==> config.mk <==
export PLATFORM = ihp-sg13g2
export DESIGN_NAME = imem_responder
export DESIGN_NICKNAME = d
export VERILOG_FILES = /design/src/rtl/imem_responder_pkg.sv /design/src/rtl/imem_array.sv /design/src/rtl/imem_responder.sv
export SDC_FILE = /design/constraint.sdc
export NUM_CORES = 2
export LEC_CHECK = 0
export BUFFER_PORTS_ARGS = -buffer_cell sg13g2_buf_2
export CELL_PAD_IN_SITES_DETAIL_PLACEMENT = 0
export CELL_PAD_IN_SITES_GLOBAL_PLACEMENT = 1
export CORE_ASPECT_RATIO = 0.5
export CORE_UTILIZATION = 30
export CTS_CLUSTER_SIZE = 7
export DETAILED_ROUTE_END_ITERATION = 10
export GPL_ROUTABILITY_DRIVEN = 0
export HOLD_SLACK_MARGIN = 0.05
export PLACE_DENSITY = 0.48
export SYNTH_ARGS = -nofsm -noshare
export SYNTH_HDL_FRONTEND = slang
export SYNTH_SLANG_ARGS = --single-unit
==> constraint.sdc <==
create_clock -name clk -period 1.9 [get_ports clk]
set_clock_uncertainty 0.05 [all_clocks]
set_input_delay 0.19 -clock clk [delete_from_list [all_inputs] [get_ports clk]]
set_output_delay 0.19 -clock clk [all_outputs]
set_load 0.05 [all_outputs]
==> src/rtl/imem_responder_pkg.sv <==
// Shared types and constants for the instruction-memory responder.
// Latency: n/a (declarations only).
// Backpressure: n/a.
package imem_responder_pkg;

    localparam int INSTR_W = 32;
    localparam logic [INSTR_W-1:0] ERR_DATA = 32'h0000_0000;

    typedef enum logic [1:0] {
        ST_IDLE = 2'd0,
        ST_WAIT = 2'd1,
        ST_RESP = 2'd2
    } state_t;

    // A fetch address is bad when it is not word aligned or its word index
    // falls past the end of the array.
    function automatic logic addr_is_bad(input logic [31:0] addr, input int depth);
        return (addr[1:0] != 2'b00) || ({2'b00, addr[31:2]} >= $unsigned(depth));
    endfunction

endpackage

==> src/rtl/imem_array.sv <==
// DEPTH x 32 instruction storage with one synchronous write and one async read.
// Latency: write lands at the clock edge; read is combinational.
// Backpressure: none; the array accepts a write every cycle.
module imem_array
    import imem_responder_pkg::*;
#(
    parameter int DEPTH = 64,
    parameter int AW    = $clog2(DEPTH)
) (
    input  logic               clk,
    input  logic               wr_en,
    input  logic [AW-1:0]      wr_addr,
    input  logic [INSTR_W-1:0] wr_data,
    input  logic [AW-1:0]      rd_addr,
    output logic [INSTR_W-1:0] rd_data
);

    logic [INSTR_W-1:0] mem [DEPTH];

    // Contents are deliberately not reset so boot-loaded code survives a reset.
    always_ff @(posedge clk) begin
        if (wr_en) begin
            mem[wr_addr] <= wr_data;
        end
    end

    // Read is combinational; the caller registers it on the same edge as any
    // write, which gives read-before-write on a same-index collision.
    assign rd_data = mem[rd_addr];

endmodule

==> src/rtl/imem_responder.sv <==
// Fetch responder: accepts one request at a time, returns the word after WAIT_CYCLES.
// Latency: accept at edge T -> rsp_valid in the cycle after edge T+WAIT_CYCLES.
// Backpressure: rsp held stable while rsp_ready=0; req_ready follows rsp_ready in RESP.
module imem_responder
    import imem_responder_pkg::*;
#(
    parameter int DEPTH       = 64,
    parameter int WAIT_CYCLES = 1,
    parameter int CNT_W       = 16
) (
    input  logic                     clk,
    input  logic                     reset,
    input  logic                     req_valid,
    output logic                     req_ready,
    input  logic [31:0]              req_addr,
    output logic                     rsp_valid,
    input  logic                     rsp_ready,
    output logic [31:0]              rsp_data,
    output logic                     rsp_err,
    input  logic                     ld_en,
    input  logic [$clog2(DEPTH)-1:0] ld_addr,
    input  logic [31:0]              ld_data,
    output logic [CNT_W-1:0]         rsp_count
);

    localparam int AW = $clog2(DEPTH);
    // With no wait states an accepted request goes straight to the response.
    localparam state_t ST_AFTER_ACCEPT = (WAIT_CYCLES > 0) ? ST_WAIT : ST_RESP;

    state_t             state, state_nxt;
    logic [3:0]         wait_cnt, wait_cnt_nxt;
    logic               accept;
    logic               rsp_fire;
    logic               bad_addr;
    logic [INSTR_W-1:0] rd_data;

    imem_array #(
        .DEPTH (DEPTH),
        .AW    (AW)
    ) u_array (
        .clk     (clk),
        .wr_en   (ld_en && reset),
        .wr_addr (ld_addr),
        .wr_data (ld_data),
        .rd_addr (req_addr[AW+1:2]),
        .rd_data (rd_data)
    );

    assign accept   = req_valid && req_ready;
    assign rsp_fire = rsp_valid && rsp_ready;
    assign bad_addr = addr_is_bad(req_addr, DEPTH);

    // Next-state, wait countdown and handshake outputs.
    always_comb begin
        state_nxt    = state;
        wait_cnt_nxt = wait_cnt;
        req_ready    = 1'b0;
        rsp_valid    = 1'b0;
        case (state)
            ST_IDLE: begin
                req_ready = 1'b1;
                if (req_valid) begin
                    state_nxt    = ST_AFTER_ACCEPT;
                    wait_cnt_nxt = 4'(WAIT_CYCLES);
                end
            end
            ST_WAIT: begin
                wait_cnt_nxt = wait_cnt - 4'd1;
                if (wait_cnt <= 4'd1) begin
                    state_nxt = ST_RESP;
                end
            end
            ST_RESP: begin
                rsp_valid = 1'b1;
                // A new request may only enter as the current response leaves.
                req_ready = rsp_ready;
                if (rsp_ready) begin
                    if (req_valid) begin
                        state_nxt    = ST_AFTER_ACCEPT;
                        wait_cnt_nxt = 4'(WAIT_CYCLES);
                    end else begin
                        state_nxt = ST_IDLE;
                    end
                end
            end
            default: begin
                state_nxt = ST_IDLE;
            end
        endcase
    end

    // State register and wait counter; reset drops any pending request.
    always_ff @(posedge clk) begin
        if (!reset) begin
            state    <= ST_IDLE;
            wait_cnt <= '0;
        end else begin
            state    <= state_nxt;
            wait_cnt <= wait_cnt_nxt;
        end
    end

    // Response word is captured at the accept edge so later loads cannot disturb it.
    always_ff @(posedge clk) begin
        if (!reset) begin
            rsp_data <= '0;
            rsp_err  <= 1'b0;
        end else if (accept) begin
            rsp_err  <= bad_addr;
            rsp_data <= bad_addr ? ERR_DATA : rd_data;
        end
    end

    // Completed-handshake counter, free-running wrap.
    always_ff @(posedge clk) begin
        if (!reset) begin
            rsp_count <= '0;
        end else if (rsp_fire) begin
            rsp_count <= rsp_count + CNT_W'(1);
        end
    end

endmodule

Word-level counts from Yosys, hierarchy flattened

Memories as Yosys holds them, arrays and structs flattened.
Cells that the tools add are included.

Register bits: 55
Bits in writable memories: 2048
Input bits: 75
Output and inout bits: 51
Word-level logic and storage cells: 37
Memories: 1

Memories:

| name        | depth | bits a word | read ports | clocked after Yosys merged registers in | wr ports | line             | RTL |
|---|---|---|---|---|---|---|---|
| u_array.mem | 64    | 32          | 1          | 0                                       | 1        | imem_array.sv:18 | `logic [INSTR_W-1:0] mem [DEPTH];` |

Add/subtract/negate cells: 2
Order comparisons: 2
Eq/ne operators: 5
Multiplexer cells: 13
Reductions and logical operators: 9

Operator list:

| operator                | number |
|---|---|
| $mux W32                | 1 |
| $ge A30 B7 Y1 const B   | 1 |
| $add A16 B1 Y16 const B | 1 |
| $pmux W4 S3             | 1 |
| $mux W4                 | 2 |
| $mux W2                 | 3 |
| $ne A2 B2 Y1 const B    | 3 |
| $pmux W2 S3             | 1 |
| $le A4 B1 Y1 const B    | 1 |
| $mux W1                 | 4 |
| $sub A4 B1 Y4 const B   | 1 |
| $logic_and A1 B1 Y1     | 3 |
| $reduce_and A3 Y1       | 1 |
| $reduce_bool A3 Y1      | 1 |
| $eq A2 B1 Y1 const B    | 1 |
| $eq A2 B2 Y1 const B    | 1 |
| $logic_not A2 Y1        | 1 |
| $pmux W1 S2             | 1 |
| $reduce_and A2 Y1       | 1 |
| $reduce_bool A2 Y1      | 1 |
| $logic_or A1 B1 Y1      | 1 |

Logic depth before layout (Yosys ltp)

Depth in word-level cells: 3
Depth in mapped cells: 10

Modules after synthesis

A second synthesis with hierarchy kept.

Cell total of the unflattened synthesis: 6153
Area total of the unflattened synthesis: 178879.2 um2

Modules (own cells, without submodules):

| module         | instances | cells each | area an instance (um2) | seq. area each (um2) |
|---|---|---|---|---|
| imem_array     | 1         | 5869       | 174170.9               | 100329.1 |
| imem_responder | 1         | 284        | 4708.3                 | 2694.4 |

Worst setup path before layout

Ideal clock, no wire load.

Path kind: input to register
Start point: input port req_addr[4]
End point: register rsp_data[5]
Data arrival time: 1.264 ns
Slack: 0.461 ns
Stages on the path: 8
Buffers on the path: 4
Cell sequence: buf_4 buf_8 buf_4 buf_4 mux4_1 mux2_1 a221oi_1 o21ai_1

Word-level cells in the longest chain between the ends: 3
Elaborated cells on any way between the ends: 4
Those cells by class: order compare (1); mux (1); reduce/logical (1); memory (1)

Ends and longest elaborated chain:

| item                 | line                     | RTL |
|---|---|---|
| from (decl)          | imem_responder.sv:15     | `input logic [31:0] req_addr,` |
| $ge A30 B7 Y1        | imem_responder_pkg.sv:18 | `return (addr[1:0] != 2'b00) \|\| ({2'b00, addr[31:2]} >= $unsigned(depth));` |
| $logic_or A1 B1 Y1   | imem_responder_pkg.sv:18 |  |
| $mux W32 *           | imem_responder.sv:110    | `rsp_data <= bad_addr ? ERR_DATA : rd_data;` |
| to (signal assigned) | imem_responder.sv:110    |  |
| to (decl)            | imem_responder.sv:18     | `output logic [31:0] rsp_data,` |

Mark *: on every way between the ends. The rest lies on a longest branch, timed or not.
A chain may end at the register's enable or synchronous reset.

Final worst setup path

Start point: input port req_addr[3]
End point: register rsp_data[2]

Same word-level chain as after synthesis.

==> impl_results.md <==
* Outcome: finished, violations left
* Failing checks: fanout limit
* Later-pin clock latency in the skew report at 0.46 ns
* Top_reg_cell synth: dfrbpq_1
* LEAKAGE at 24400 nW
* Fmax at 547 MHz
* Synthesized area at 178000 um^2
* CTS Buf Count at 374
* Initial antenna violation count at 20
* Routed Antenna Nets at 0
* First-pass GRT wire length at 703000 um
* Crit path from: req_addr[3]
* Site row count at 143
* RR Startpoint: u_array.mem[1][23]
* Vias at 59.7k
* Max VDD drop at 12.8 mV
* CP required at 2.18 ns
* Cell count after synthesis at 6612
* Worst hold start: wait_cnt[3]
* Final Setup Violations at 0
* Share of cells above drive strength 1 at 14.3%
* #FFs+latches synth at 2103
* Gr ovfl total at 0
* Placed insts at 9540
* Fin. Hold Viols at 0
* Pre-CTS setup slack at -0.462 ns
* Die Width at 1130 um
* GRT Overall Usage at 10.2%
* Pwr dens at 529 nW/um^2
* Setup TNS at 0 ns
* NumNets Final at 10.0k
* Syn-to-layout area delta at 26.5%
* Largest net degree at the start of global routing at 9
* Final Max Tran Viols at 0
* Die area at 653000 um^2
* Synthesized area per cell at 27.0 um^2
* Relative slew margins at 80.2%
* Max-cap violations at 0
* Ys Warns at 1
* CTS tree: done
* Total power draw at 0.119 W
* HP Class: flip-flop to flip-flop
* Tmin final at 1.83 ns
* Tcrit/Tclk final at 96.3%
* DR vias/cell at 5.99
* I/O pins at 126
* Die Y at 580 um
* Worst-Margin Slew at 0.497 ns
* Kind of end point of the critical path: flip-flop
* TAP cells at 0
* Worst-path clk slew at 0.03 ns
* Detailed Route WL at 533000 um
* Max-fanout violation count at 1
* Worst Path Max Fanout at 8
* Number of DRC markers in iteration 0 at 2323
* Detailed Place HPWL at 408000 um
* RSZ-0062 raised after global routing: no
* IO buf count at 125
* Setup Buffers After CTS at 0
* Core area at 589000 um^2
* H-tree depth at 6
* Crit path kind: primary input to flip-flop
* DRC viols at 0
* Post-synthesis sequential area ratio at 57.7%
* CTS max path bufs at 4
* Data arrival, critical path at 2.11 ns
* Routed len/inst at 53.4 um
* Final worst setup slack at 0.0704 ns
* Netlist cell types at 35
* 1st-pass router iterations at 4
* Clk sinks at 2103
* CTS Root Cell: buf_16
* CP Launch Type: primary input
* Post-route insts no fill at 9974
* Initial Util at 30.3%
* Number of global-route vias before repair at 66.5k
[cells in the mapped netlist, types with 6 or more instances]
cell	n	area share, %
and3_1	8	0.057
xor2_1	6	0.049
a22oi_1	77	0.47
nor3_1	55	0.28
mux4_1	459	9.8
buf_8	70	0.93
inv_1	17	0.052
or2_1	21	0.11
nand2b_1	102	0.52
a221oi_1	33	0.27
nand2_1	151	0.61
nand3b_1	8	0.057
xnor2_1	9	0.073
a21oi_1	62	0.32
or4_1	12	0.098
buf_4	179	1.5
o21ai_1	119	0.61
nor2_1	190	0.77
dfrbpq_1	2103	58
and2_1	29	0.15
nor2b_1	23	0.12
buf_1	313	1.3
nand4_1	36	0.22
mux2_1	2165	22
or3_1	6	0.043
a21o_1	8	0.057
nand3_1	63	0.32
nor4_1	42	0.26
buf_2	233	1.2
[routing by layer]
| metal | track usage [%] | part of all wire (%) | vias up | wire length, um |
|---|---|---|---|---|
| Metal2 | 20.7 | 46 | 28365 | 245000 |
| Metal5 | 0.0138 | 0.019 | - | 99 |
| Metal1 | - | - | 30899 | - |
| Metal4 | 0.0583 | 0.69 | 8 | 3660 |
| Metal3 | 20.0 | 53 | 423 | 284000 |
[worst paths after layout]
| kind | to | slack (ns) | cells past startpoint |
|---|---|---|---|
| min | wait_cnt[3] | 0.25 | 1 |
| min reg2reg | wait_cnt[3] | 0.25 | 1 |
| max | rsp_data[2] | 0.07 | 10 |
| max reg2reg | rsp_data[23] | 0.19 | 10 |
[what timing repair did]
action | CTS | global route
endpoints found under the hold margin | 594 | 0
gates resized for setup | 0 | 1
setup endpoints to repair | 0 | 1
hold buffers | 36 | 0
[through the flow]
stage,util [%],hold slack [ns],instance area (um^2)
after floorplan,-,0.212,194000
after global placement,35.2,0.240,207000
final,38.3,0.253,226000
after global routing,38.3,0.119,226000
after detailed placement,35.2,0.246,207000
after CTS,38.3,0.0543,226000
[kinds of logic (layout without fill, tap and decap cells)]
| kind of cell | Yosys count | count (layout) | share of synthesized area (%) |
|---|---|---|---|
| muxes | 2624 | 2624 | 31.8 |
| DFF | 2103 | 2103 | 57.7 |
| buffers and inverters | 813 | 2069 | 4.90 |
| and+or+nand+nor | 757 | 757 | 3.70 |
| AOI/OAI and AO/OA | 299 | 299 | 1.71 |
| xor gates and xnor gates | 15 | 15 | 0.122 |
| other | 1 | 2107 | 0.00407 |
[cell type report]
cell class	count	area, um^2
sequential	2103	103000
inverter	18	99.8
fill	34907	364000
tie	2103	15300
clock buffer	393	17800
antenna	4	21.8
timing repair buffer	1657	22700
multi-input combinational	3695	66700
clock inverter	1	10.9
[worst max-delay path, cell delays in order]
cell and delay, ns:
buf_2 0.20, buf_8 0.17, buf_8 0.12, nand2b_1 0.22, buf_1 0.13, buf_2 0.08
nor2_1 0.20, nand3_1 0.46, nand4_1 0.23, o21ai_1 0.08
[where the power goes]
group	internal, W	total [W]	switching [W]
clock	0.0301	0.0456	0.0155
sequential	0.0647	0.0660	0.00123
combinational	0.00426	0.00774	0.00348
total	0.0991	0.119	0.0202
[cells in the final DEF (no fill, tap or decap), drive strengths merged, types with 58 or more instances in the layout]
cell type / instances
mux2: 2165
nor3: 58
a22oi: 77
o21ai: 119
nand2b: 102
a21oi: 62
tiehi: 2103
buf: 2014
nor2: 193
nand2: 151
dfrbpq: 2103
nand3: 63
mux4: 459
[flip-flops by register name, indices dropped and copies added, names as in the netlist]
register,count
rsp_data,32
wait_cnt,4
u_array.mem,2048
state,2
rsp_err,1
rsp_count,16
Note: power is estimated with default switching activity, not from simulation.
